$ cat src/rtl/dehaze_out_framer.sv
// Dehaze pass-2 output framer: buffers restored pixels in a small FIFO
// and emits them as an AXI4-Stream frame with TLAST and a done pulse.
module dehaze_out_framer #(
  parameter int IMG_WIDTH  = 512,
  parameter int IMG_HEIGHT = 512,
  parameter int FIFO_DEPTH = 4
) (
  input  logic        ACLK,
  input  logic        ARESETn,
  input  logic        enable,
  input  logic [23:0] s_pix_data,
  input  logic        s_pix_valid,
  output logic        s_pix_ready,
  output logic [31:0] M_AXIS_TDATA,
  output logic        M_AXIS_TVALID,
  input  logic        M_AXIS_TREADY,
  output logic        M_AXIS_TLAST,
  output logic        o_intr,
  output logic        o_busy
);

  localparam int TOTAL = IMG_WIDTH * IMG_HEIGHT;
  localparam int CW    = (TOTAL > 1) ? $clog2(TOTAL) : 1;
  localparam int AW    = (FIFO_DEPTH > 1) ? $clog2(FIFO_DEPTH) : 1;

  typedef enum logic [1:0] {
    IDLE   = 2'd0,
    STREAM = 2'd1,
    DONE   = 2'd2
  } state_t;

  state_t        state;
  state_t        state_nx;
  logic [23:0]   mem [FIFO_DEPTH];
  logic [AW-1:0] wr_ptr;
  logic [AW-1:0] rd_ptr;
  logic [AW:0]   count;
  logic [CW-1:0] pix_cnt;
  logic          wr;
  logic          rd;
  logic          is_last;

  // Reset is folded in so the upstream never sees ready while held in reset.
  assign s_pix_ready = ARESETn & enable
                     & (count < (AW+1)'(FIFO_DEPTH))
                     & (state != DONE);

  assign wr      = s_pix_valid & s_pix_ready;
  assign rd      = M_AXIS_TVALID & M_AXIS_TREADY;
  assign is_last = (pix_cnt == CW'(TOTAL - 1));

  assign M_AXIS_TVALID = (count != '0);
  assign M_AXIS_TLAST  = M_AXIS_TVALID & is_last;
  assign M_AXIS_TDATA  = M_AXIS_TVALID
                       ? {8'h00, mem[rd_ptr]}
                       : 32'h0;

  always_ff @(posedge ACLK) begin
    if (wr) mem[wr_ptr] <= s_pix_data;
  end

  always_ff @(posedge ACLK or negedge ARESETn) begin
    if (!ARESETn) begin
      wr_ptr <= '0;
      rd_ptr <= '0;
      count  <= '0;
    end else begin
      if (wr) wr_ptr <= wr_ptr + AW'(1);
      if (rd) rd_ptr <= rd_ptr + AW'(1);
      unique case ({wr, rd})
        2'b10:   count <= count + (AW+1)'(1);
        2'b01:   count <= count - (AW+1)'(1);
        default: count <= count;
      endcase
    end
  end

  // Counter tracks the frame index of the FIFO head entry.
  always_ff @(posedge ACLK or negedge ARESETn) begin
    if (!ARESETn) begin
      pix_cnt <= '0;
    end else if (rd) begin
      pix_cnt <= is_last ? '0 : pix_cnt + CW'(1);
    end
  end

  always_ff @(posedge ACLK or negedge ARESETn) begin
    if (!ARESETn) state <= IDLE;
    else          state <= state_nx;
  end

  always_comb begin
    state_nx = state;
    o_intr   = 1'b0;
    o_busy   = 1'b0;
    unique case (state)
      IDLE: begin
        if (wr) state_nx = STREAM;
      end
      STREAM: begin
        o_busy = 1'b1;
        if (rd && is_last) state_nx = DONE;
      end
      DONE: begin
        o_busy   = 1'b1;
        o_intr   = 1'b1;
        state_nx = IDLE;
      end
      default: state_nx = IDLE;
    endcase
  end

endmodule

$ cat config.mk
export PLATFORM = ihp-sg13g2
export DESIGN_NAME = dehaze_out_framer
export DESIGN_NICKNAME = d
export VERILOG_FILES = /design/src/rtl/dehaze_out_framer.sv
export SDC_FILE = /design/constraint.sdc
export NUM_CORES = 1
export LEC_CHECK = 0
export ABC_AREA = 1
export BUFFER_PORTS_ARGS = -buffer_cell sg13g2_buf_2
export CORE_MARGIN = 17
export CORE_UTILIZATION = 35
export DETAILED_ROUTE_END_ITERATION = 8
export PLACE_DENSITY = 0.59
export SYNTH_ARGS = -nofsm -noshare
export SYNTH_HDL_FRONTEND = slang
export SYNTH_SLANG_ARGS = --single-unit
$ cat constraint.sdc
create_clock -name ACLK -period 3.85 [get_ports ACLK]
set_clock_uncertainty 0.05 [all_clocks]
set_input_delay 0.77 -clock ACLK [delete_from_list [all_inputs] [get_ports ACLK]]
set_output_delay 0.77 -clock ACLK [all_outputs]
set_load 0.01 [all_outputs]
* Yosys cells after proc, flatten, opt, wreduce, memory -nomap -nowiden
Memory sizes are Yosys's and may differ from the RTL's.
Cells that the tools add are included.
W data, S select, Z words.
** Cells by class
- Add/subtract/negate cells :: 5
- Magnitude comparators :: 1
- Equal/unequal tests :: 8
- Mux-type cells :: 10
- Bitwise logic cells :: 6
- Reduce and logical (&&, ||, !) cells :: 6
** Operator list (number)
- $mux W24 :: 1
- $add A18 B1 Y18 const B :: 1
- $eq A18 B18 Y1 const B :: 1
- $mux W18 :: 1
- $and A1 B1 Y1 :: 6
- $ne A2 B2 Y1 const B :: 3
- $pmux W3 S2 :: 1
- $add A2 B1 Y2 const B :: 2
- $eq A2 B1 Y1 const B :: 2
- $eq A2 B2 Y1 const B :: 2
- $mux W1 :: 4
- $mux W2 :: 2
- $pmux W2 S2 :: 1
- $add A3 B1 Y3 const B :: 1
- $lt A3 B3 Y1 const B :: 1
- $reduce_bool A3 Y1 :: 1
- $sub A3 B1 Y3 const B :: 1
- $logic_not A2 Y1 :: 1
- $reduce_and A2 Y1 :: 1
- $reduce_bool A2 Y1 :: 1
- $reduce_or A2 Y1 :: 1
- $logic_and A1 B1 Y1 :: 1
** Storage, ports and cells
- Register bits :: 27
- RAM bits :: 96
- Input bits :: 29
- Output and inout port bits :: 37
- Logic and storage cells :: 42
- Memories :: 1
** Memory list
- mem :: depth 4, bits a word 24, read ports 1, clocked after memory_dff 0, wr ports 1, line 34 : logic [23:0] mem [FIFO_DEPTH];

* Depth between registers and ports, before layout
Gate-level depths: netlist of run 1.
- Word-level depth :: 6
- Depth in mapped cells :: 11
- Gate-level depth less buffers :: 11

* Worst setup path before layout of run 1
OpenSTA, ideal clock, no wires.
- Kind :: input port to flip-flop
- From :: input port enable
- To :: memory mem[2][14]
- Setup time :: 0.130 ns
- Arrival time :: 1.733 ns
- Required time :: 3.670 ns
- Path slack :: 1.937 ns
- Stages :: 9
- Buffers on the path :: 3
- Path through :: nand3_1 nor2_1 nand2_1 inv_1 nand3_1 buf_1 buf_1 buf_1 o21ai_1
** Between the ends
- Word-level cells in the longest chain between the ends :: 6
** Ends and longest elaborated chain
- start, declared :: line 10 : input logic enable,
- $and A1 B1 Y1 :: line 44 : assign s_pix_ready = ARESETn & enable
- $and A1 B1 Y1 :: line 45 : & (count < (AW+1)'(FIFO_DEPTH))
- $and A1 B1 Y1 :: line 46 : & (state != DONE);
- via s_pix_ready :: line 13 : output logic s_pix_ready,
- $and A1 B1 Y1 :: line 48 : assign wr = s_pix_valid & s_pix_ready;
- $mux W1 :: line 59 : if (wr) mem[wr_ptr] <= s_pix_data;
- $mux W1 (implied by the code) :: line 59
- end, declared :: line 34
The timed path passes the listed nets, and every way through them passes these cells.

* Worst setup path after layout of run 1
- From :: register rd_ptr[0]
- To :: output port M_AXIS_TDATA[19]
** Between the ends
- Word-level cells in the longest chain between the ends :: 2
** Ends and longest elaborated chain
- start, declared :: line 36 : logic [AW-1:0] rd_ptr;
- start signal, assigned :: line 69 : if (rd) rd_ptr <= rd_ptr + AW'(1);
- $mem_v2 Z4 W24
- $mux W24 :: line 55 : ? {8'h00, mem[rd_ptr]}
- end, declared :: line 14 : output logic [31:0] M_AXIS_TDATA,
No other way between the ends.

==> out/metrics.cfg, run 1 <==
[status]
status=complete, but fails checks
violations=fanout limit

[finish]
mostFrequentLayoutCells=dfrbpq_1 (123), o21ai_1 (122), nand2_1 (105)
utilization_pct=45.4
layout-drive-gt1-share_pct=13.1
layout_commonest_cell=dfrbpq_1
final_area_mm2=0.0133
num_antenna_cells=0
syn_to_final_growth_pct=27.1
final_nets=902

[critical_path]
startpoint_type=flop
arrival_ns=1.68
cp_cell_sequence=inv_1, buf_1, buf_1, buf_1, a21oi_1, o21ai_1, a21oi_1, buf_2
crit_top_cell=buf_1
required_ns=3.03
crit_type=flop to output port
cp_top_family=buffers and inverters
slowest_stage=dfrbpq_1
crit_path_end_kind=output port
cp_max_fo=8
critPathMaxStageDelay_ns=0.26
path_buf_inv=5

[sta]
fin_tns_setup_ns=0
slew-limit-headroom_pct=84.8
finalCriticalPeriod_ns=2.50
max_freq_ghz=0.400
hold_viol=0
rsz0062_at_grt=false
setup_violations=0
fanout_violations=1
worst_pin_slew_ns=0.382
slew_viol_final=0
fin_crit_sh_pct=64.9
setup_ws_ns=1.35

[drt]
drt_iter0_drc=241
dr_wl_metal4_um=202
wirelength_mm=18.3
drt_pass1_iterations=4
viasPerCell=5.18
route.detailed.drc=0
vias=4535
antenna_left=0
wl_per_cell_um=20.9
metal3WireLength_mm=8.35
metal2Wirelength_mm=9.76

[floorplanning]
die_area_mm2=0.0429
initial_utilization_pct=35.7
pin_count=66
core_area_mm2=0.0293
well_tap_count=0
rows=45
die_y_um=207
die_width_um=207

[global_routing]
grt_max_degree=17
grt_pass1_vias=4786
grt_use_total_pct=5.93
grt_pass1_wl_mm=29.3
antenna_found_initial=0
grt-ovfl-total=0

[power_and_ir_drop]
power_mw=5.49
max-vdd-ir-drop_uv=6190
p_per_area_mw_per_mm2=413
p_leak_nw=1070

[clock_tree]
ctsResizeCount=0
cts_inserted_buffers=49
hold_buffers=0
cts-root-buf=buf_8
cts_setup_buffers=0
htree_levels=5
cts_tree=done
worstSkewPairLatency_ns=0.36
path_clk_slew_ns=0.02
cts_buffer_depth=3
cts_sinks=123

[yosys]
synth_largest_area_cell=dfrbpq_1
synth_area_mm2=0.0105
synth_cell_types=22
ys_seq_area_share_pct=57.5
ys_top_cells_by_area=dfrbpq_1 (58%), o21ai_1 (11%), nand2_1 (7.3%)
yosys.area.top_type_share_pct=57.5
syn_area_per_cell_um2=15.9
yosys_register_bits=123
syn_inst=657
yosys_warnings=1

[placement]
place_congestion=0.474
io_buffer_count=57
dp_hpwl_mm=13.7
preCtsSetupSlack_ns=1.42
placed_area_mm2=0.0118

[worst_hold_path]
hold_path.class=flop to flop

[flow_run]
maxCapViolCount=0

-- metrics by stage --
step,cells,hold slack (ns)
3_5_place_dp,822,0.224
4_1_cts,876,0.236
2_1_floorplan,759,0.210
6_report,876,0.231
3_3_place_gp,822,0.225
5_1_grt,876,0.243
-- flip-flops by register name, indices dropped and copies added, names as in the netlist --
name	count
wr_ptr	2
rd_ptr	2
state	2
pix_cnt	18
count	3
mem	96
-- layout make-up --
cell class                 count  area (µm²)
timing repair buffer         113         925
clock buffer                  49        1500
inverter                      69         379
tie                          104         755
multi-input combinational    413        3690
fill                        1790       16000
clock inverter                 5        27.2
sequential                   123        6030
-- final timing paths --
path | depth (start not counted) | to | slack (ns) | from
min in group asynchronous | 2 | pix_cnt[14] | 0.76 | ARESETn
worst min-delay path | 1 | pix_cnt[5] | 0.23 | pix_cnt[5]
worst max register to register | 11 | state[0] | 2.00 | pix_cnt[0]
worst min register to register | 1 | pix_cnt[5] | 0.23 | pix_cnt[5]
max in group asynchronous | 4 | pix_cnt[1] | 2.50 | ARESETn
worst max-delay path | 8 | M_AXIS_TDATA[19] | 1.35 | rd_ptr[0]
-- per-layer routing --
layer / vias to the layer above / track usage [%] / part of all wire, %
Metal4: 0 / 0 / 1.1
Metal3: 43 / 10.2 / 46
Metal5: - / 0 / 0
Metal1: 2556 / - / -
Metal2: 1936 / 13.9 / 53
-- logic make-up after synthesis --
logic type | share of synthesized area [%]
AOI/OAI and AO/OA | 15.0
xor gates and xnor gates | 2.91
buffers and inverters | 7.08
DFF | 57.5
other | 0.139
and+or+nand+nor | 17.4
-- synth_stat cells --
library cell,instances
nor3_2,4
xor2_1,5
tielo,1
a22oi_1,1
inv_1,67
nand2b_1,50
xnor2_1,16
nor2_1,13
nor2b_1,1
dfrbpq_1,123
nor4_1,1
buf_1,50
nand3_1,36
nand2_2,2
o21ai_1,122
nand2_1,105
nand3b_1,1
nor3_1,2
tiehi,1
nand4_1,4
a21oi_1,50
inv_2,2
-- where the power goes --
part | total (mW) | internal [mW] | switching, mW
combinational | 1.20 | 0.518 | 0.677
clock | 1.71 | 1.23 | 0.481
sequential | 2.58 | 2.42 | 0.168
-- worst reg2reg max path, stage by stage, from the launching register on --
cell and delay [ns]:
dfrbpq_1 0.21, nand2_2 0.08, nor3_2 0.11, nand3_1 0.17
nor3_2 0.11, nand3_1 0.18, nor3_2 0.17, nand3_1 0.20
nor3_2 0.19, nand4_1 0.16, nand2_1 0.07, nand2_2 0.04
(Power assumes the default switching activity.)
==> run 2, diff against run 1 <==
Settings changed: PLACE_DENSITY 0.59 to 0.61.
Clock period 3.85 ns to 2.1 ns, I/O delays scaled along.
==> run 2 against run 1 <==
  * Critical path depth decreased by 1
  * Utilization increased by 0.33 points
  * Final cell count increased by 1.1%
  * Highest routed layer unchanged
  * Power increased by 85%
  * Register-to-register slack got worse by 1.8 ns
  * Hold slack got worse by 0.012 ns
  * Clock power increased by 85%
  * The flow still finishes with violations (fanout limit)
  * Sequential share of layout area decreased by 0.31 points
==> out/metrics.cfg, run 2 (synthesized netlist as in run 1, its figures left out) <==
[status]
status=complete, but fails checks  ; unchanged
violations=fanout limit  ; unchanged

[clock_tree]
worstSkewPairLatency_ns=0.37  ; was 0.36 ns
cts-root-buf=buf_8  ; unchanged
htree_levels=5  ; unchanged
hold_buffers=0  ; unchanged
path_clk_slew_ns=0.02  ; about the same
cts_buffer_depth=3  ; unchanged
ctsResizeCount=0  ; unchanged
cts_setup_buffers=0  ; unchanged
cts_tree=done  ; unchanged
cts_sinks=123  ; unchanged
cts_inserted_buffers=49  ; unchanged

[critical_path]
critPathMaxStageDelay_ns=0.21  ; was 0.26 ns
slowest_stage=dfrbpq_1  ; unchanged
startpoint_type=flop  ; unchanged
arrival_ns=1.44  ; was 1.68 ns
crit_type=flop to output port  ; unchanged
crit_path_end_kind=output port  ; unchanged
cp_max_fo=3  ; was 8
path_buf_inv=2  ; was 5
cp_top_family=simple AND/OR/NAND/NOR gates  ; was buffers and inverters
required_ns=1.63  ; was 3.03 ns
crit_top_cell=nor3_2  ; was buf_1
cp_cell_sequence=nand2_2, nor3_2, nand3_1, nor3_2, inv_1, nor4_1, buf_2  ; was inv_1, buf_1, buf_1, buf_1, a21oi_1, o21ai_1, a21oi_1, buf_2

[finish]
utilization_pct=45.7  ; was 45.4%
largest_register=mem  ; unchanged
layout-drive-gt1-share_pct=14.1  ; was 13.1%
final_cells=886  ; was 876
seq_area_mm2=0.00603  ; about the same
mostFrequentLayoutCells=o21ai_1 (122), dfrbpq_1 (122), nand2_1 (105)  ; was dfrbpq_1 (123), o21ai_1 (122), nand2_1 (105)
largestRegisters=mem x96, pix_cnt x18, count x3  ; unchanged
multi_input_area_mm2=0.00369  ; unchanged
num_antenna_cells=0  ; unchanged
final_nets=912  ; was 902
fillers=1791  ; was 1790
syn_to_final_growth_pct=28.0  ; was 27.1%
largest_reg_flops=96  ; unchanged

[drt]
route.detailed.drc=0  ; unchanged
wl_per_cell_um=21.7  ; was 20.9 µm
wirelength_mm=19.2  ; was 18.3 mm
drt_pass1_iterations=4  ; unchanged
drt_iter0_drc=159  ; was 241
antenna_left=0  ; unchanged
viasPerCell=5.26  ; was 5.18
vias=4662  ; was 4535

[placement]
io_buffer_count=57  ; unchanged
dp_hpwl_mm=14.0  ; was 13.7 mm
place_inst=832  ; was 822
place_congestion=0.474  ; unchanged

[power_and_ir_drop]
p_sw_mw=2.49  ; was 1.33 mW
max-vdd-ir-drop_uv=13400  ; was 6190 µV
seqPwrFrac_pct=46.7  ; was 47.0%
p_per_area_mw_per_mm2=758  ; was 413 mW/mm²
comb_power_share_pct=22.2  ; was 21.8%
switching_share_pct=24.5  ; was 24.1%
p_leak_nw=1070  ; about the same
p_clk_share_pct=31.1  ; was 31.2%
power.internal_mw=7.67  ; was 4.17 mW
power_mw=10.2  ; was 5.49 mW

[floorplanning]
well_tap_count=0  ; unchanged
rows=45  ; unchanged
die_y_um=207  ; unchanged
pin_count=66  ; unchanged
initial_utilization_pct=35.7  ; unchanged
die_width_um=207  ; unchanged
core_area_mm2=0.0293  ; unchanged
die_area_mm2=0.0429  ; unchanged

[global_routing]
grt_max_degree=17  ; unchanged
grt_use_total_pct=6.16  ; was 5.93%
grt_pass1_vias=4871  ; was 4786
grt-ovfl-total=0  ; unchanged
grt_pass1_wl_mm=30.2  ; was 29.3 mm
antenna_found_initial=0  ; unchanged

[sta]
setup_violations=0  ; unchanged
hold_viol=0  ; unchanged
finalCriticalPeriod_ns=1.91
slew_viol_final=0  ; unchanged
worst_pin_slew_ns=0.219  ; was 0.382 ns
fanout_violations=1  ; unchanged
max_freq_ghz=0.522
fin_tns_setup_ns=0  ; unchanged
rsz0062_at_grt=false  ; unchanged
fin_crit_sh_pct=91.2
slew-limit-headroom_pct=91.2  ; was 84.8%
holdWs_ns=0.219  ; was 0.231 ns

[flow_run]
maxCapViolCount=0  ; unchanged

[worst_hold_path]
hold_path.class=input port to flop  ; was flop to flop

-- run 2: tightest hold or removal path, delay by kind of cell --
kind | cells | cell delay, ns
buf+inv | 1 | 0.06
simple gates | 1 | 0.06
xor+xnor | 1 | 0.06
-- run 2: power by group through the flow --
| stage | combinational (mW) | sequential, mW | clock [mW] |
|---|---|---|---|
| floorplan | 1.50 | 4.66 | 0 |
| global placement | 2.23 | 4.76 | 0 |
| detailed placement | 2.27 | 4.77 | 0 |
| CTS | 2.28 | 4.75 | 3.20 |
| global route | 2.57 | 4.82 | 3.33 |
| finish | 2.25 | 4.75 | 3.16 |
-- run 2: through the flow --
stage                     instance area [µm²]  worst slack, ns
final                                   13400            0.185
after global routing                    13400           0.0212
after CTS                               13400          0.00693
after detailed placement                11900            0.194
after global placement                  11900            0.245
after floorplan                         11200            0.533
-- run 2: final cells by class --
cell class,count,share of cell area (%)
clock buffer,49,11.2
clock inverter,5,0.203
inverter,69,2.83
multi-input combinational,413,27.6
sequential,123,45.0
tie,104,5.63
timing repair buffer,123,7.61
-- run 2: path summary, 6_finish.rpt --
| kind | from | endpoint | slack [ns] | cells after the start |
|---|---|---|---|---|
| max reg2reg | pix_cnt[0] | state[0] | 0.23 | 11 |
| max in group asynchronous | ARESETn | pix_cnt[0] | 1.06 | 4 |
| max | pix_cnt[0] | M_AXIS_TLAST | 0.19 | 7 |
| min | s_pix_valid | wr_ptr[0] | 0.22 | 3 |
| min reg2reg | pix_cnt[5] | pix_cnt[5] | 0.23 | 1 |
| min in group asynchronous | ARESETn | pix_cnt[8] | 0.42 | 2 |
-- run 2: layer usage --
metal   GRT usage, %  up-vias  share of wire, %  wire length [µm]
Metal2          15.1     2051                55             10600
Metal4             0        0               1.1               205
Metal3          10.0       43                44              8370
Metal1             -     2568                 -                 -
Metal5             0        -                 0                 0
==> run 3, diff against run 2 <==
Settings changed: CELL_PAD_IN_SITES_DETAIL_PLACEMENT set to 0, CELL_PAD_IN_SITES_GLOBAL_PLACEMENT set to 1, PLACE_DENSITY 0.61 to 0.7.
Clock period 2.1 ns to 2.4 ns, I/O delays scaled along.
==> run 3 against run 2 <==
  * The run still ends with fanout limit unresolved
  * Sequential power down 13%
  * Clock power down 13%
  * Final cell count increased by 0.23%
  * Flip-flop and latch count unchanged
  * Final area is essentially flat
  * First-iteration DRC count increased by 21%
  * Power decreased by 13%
  * Sequential share of layout area down 0.050 points
  * Count of clock-buffer cells in the layout unchanged
  * Largest cell class unchanged
==> out/metrics.cfg, run 3 (synthesized netlist as in run 1, its figures left out) <==
[finish]
syn_to_final_growth_pct=28.1  ; was 28.0%
largest_register=mem  ; unchanged
final_nets=914  ; was 912
largestRegisters=mem x96, pix_cnt x18, count x3  ; unchanged
final_cells=888  ; was 886
layout_commonest_cell=dfrbpq_1
utilization_pct=45.8  ; was 45.7%
num_antenna_cells=0  ; unchanged
layout-drive-gt1-share_pct=13.5  ; was 14.1%
largest_reg_flops=96  ; unchanged
mostFrequentLayoutCells=dfrbpq_1 (123), o21ai_1 (122), nand2_1 (105)  ; was o21ai_1 (122), dfrbpq_1 (122), nand2_1 (105)

[sta]
fin_tns_setup_ns=0  ; unchanged
hold_viol=0  ; unchanged
worst_pin_slew_ns=0.341  ; was 0.219 ns
slew_viol_final=0  ; unchanged
fin_crit_sh_pct=89.0
slew-limit-headroom_pct=86.4  ; was 91.2%
finalCriticalPeriod_ns=2.14
holdWs_ns=0.235  ; was 0.219 ns
max_freq_ghz=0.468
rsz0062_at_grt=false  ; unchanged
setup_violations=0  ; unchanged
fanout_violations=1  ; unchanged

[clock_tree]
path_clk_slew_ns=0.02  ; about the same
cts_buffer_depth=3  ; unchanged
ctsResizeCount=0  ; unchanged
cts_setup_buffers=0  ; unchanged
cts-root-buf=buf_8  ; unchanged
cts_sinks=123  ; unchanged
htree_levels=5  ; unchanged
hold_buffers=0  ; unchanged
worstSkewPairLatency_ns=0.37  ; about the same
cts_tree=done  ; unchanged
cts_inserted_buffers=49  ; unchanged

[drt]
metal2Wirelength_mm=10.3  ; was 10.6 mm
vias=4737  ; was 4662
drt_pass1_iterations=4  ; unchanged
wirelength_mm=19.4  ; was 19.2 mm
wl_per_cell_um=21.8  ; was 21.7 µm
routed.top_layer=Metal4  ; unchanged
antenna_left=0  ; unchanged
route.detailed.drc=0  ; unchanged
drt_iter0_drc=192  ; was 159
metal3WireLength_mm=8.82  ; was 8.37 mm
dr_wl_metal4_um=228  ; was 205 µm
viasPerCell=5.33  ; was 5.26

[worst_hold_path]
holdPathStages=2  ; was 3
hold_path.class=flop to flop  ; was input port to flop

[status]
violations=fanout limit  ; unchanged
status=complete, but fails checks  ; unchanged

[critical_path]
cp_cell_sequence=inv_1, buf_1, buf_1, buf_1, a21oi_1, o21ai_1, a21oi_1, buf_2  ; was nand2_2, nor3_2, nand3_1, nor3_2, inv_1, nor4_1, buf_2
startpoint_type=flop  ; unchanged
critPathMaxStageDelay_ns=0.28  ; was 0.21 ns
cp_max_fo=7  ; was 3
crit_top_cell=buf_1  ; was nor3_2
slowest_stage=dfrbpq_1  ; unchanged
crit_path_end_kind=output port  ; unchanged
r2r_cells=10  ; was 11
crit_type=flop to output port  ; unchanged
arrival_ns=1.61  ; was 1.44 ns
required_ns=1.87  ; was 1.63 ns

[placement]
place_congestion=0.510  ; was 0.474
place_inst=834  ; was 832
io_buffer_count=57  ; unchanged
dp_hpwl_mm=14.6  ; was 14.0 mm

[power_and_ir_drop]
switching_share_pct=24.5  ; about the same
power.internal_mw=6.70  ; was 7.67 mW
p_sw_mw=2.18  ; was 2.49 mW
p_clk_share_pct=31.0  ; was 31.1%
seqPwrFrac_pct=46.6  ; was 46.7%
p_leak_nw=1070  ; about the same
max-vdd-ir-drop_uv=23300  ; was 13400 µV
comb_power_share_pct=22.3  ; was 22.2%
p_per_area_mw_per_mm2=662  ; was 758 mW/mm²

[global_routing]
grt_use_total_pct=6.25  ; was 6.16%
antenna_found_initial=0  ; unchanged
grt-ovfl-total=0  ; unchanged
grt_pass1_vias=5028  ; was 4871
grt_pass1_wl_mm=30.9  ; was 30.2 mm
grt_max_degree=17  ; unchanged

[floorplanning]
die_y_um=207  ; unchanged
pin_count=66  ; unchanged
well_tap_count=0  ; unchanged
die_width_um=207  ; unchanged
die_area_mm2=0.0429  ; unchanged
rows=45  ; unchanged
initial_utilization_pct=35.7  ; unchanged
core_area_mm2=0.0293  ; unchanged

[flow_run]
maxCapViolCount=0  ; unchanged

run 3: cell type report:
cell class | instances | area [µm²]
Tie cell | 104 | 755
Inverter | 69 | 379
Clock buffer | 49 | 1500
Timing Repair Buffer | 125 | 1030
Clock inverter | 5 | 27.2
Sequential cell | 123 | 6030
Multi-Input combinational cell | 413 | 3690
Fill cell | 1777 | 15900
run 3: power groups by stage:
stage / registers (mW) / logic, mW / clock network, mW
finish: 4.14 / 1.98 / 2.75
global route: 4.20 / 2.27 / 2.89
CTS: 4.15 / 2.03 / 2.79
detailed placement: 4.17 / 2.01 / 0
global placement: 4.15 / 1.97 / 0
floorplan: 4.08 / 1.31 / 0
run 3: through the flow:
stage	instance area (µm²)	power [mW]	worst slack [ns]
3_5_place_dp	11900	6.18	0.439
6_report	13400	8.88	0.265
5_1_grt	13400	9.37	0.0838
3_3_place_gp	11900	6.12	0.493
2_1_floorplan	11200	5.39	0.777
4_1_cts	13400	8.97	0.241
run 3: routing by layer:
layer   GRT usage [%]  up-vias
Metal5              0        -
Metal4              0        0
Metal3           10.4       43
Metal2           15.0     2113
Metal1              -     2581
run 3: path summary, 6_finish.rpt:
| path | startpoint | end | slack, ns |
|---|---|---|---|
| worst max-delay path | rd_ptr[0] | M_AXIS_TDATA[13] | 0.26 |
| worst min-delay path | mem[1][11] | mem[1][11] | 0.24 |
| worst max register to register | pix_cnt[0] | pix_cnt[17] | 0.60 |
| worst min register to register | mem[1][11] | mem[1][11] | 0.24 |
| max in group asynchronous | ARESETn | count[1] | 1.34 |
| min in group asynchronous | ARESETn | pix_cnt[12] | 0.45 |
run 3: worst max-delay path, delay by kind of cell (launching register included):
family                 cells  cell delay (ns)
buffers and inverters      5             0.71
DFF                        1             0.28
AOI/OAI and AO/OA          3             0.26
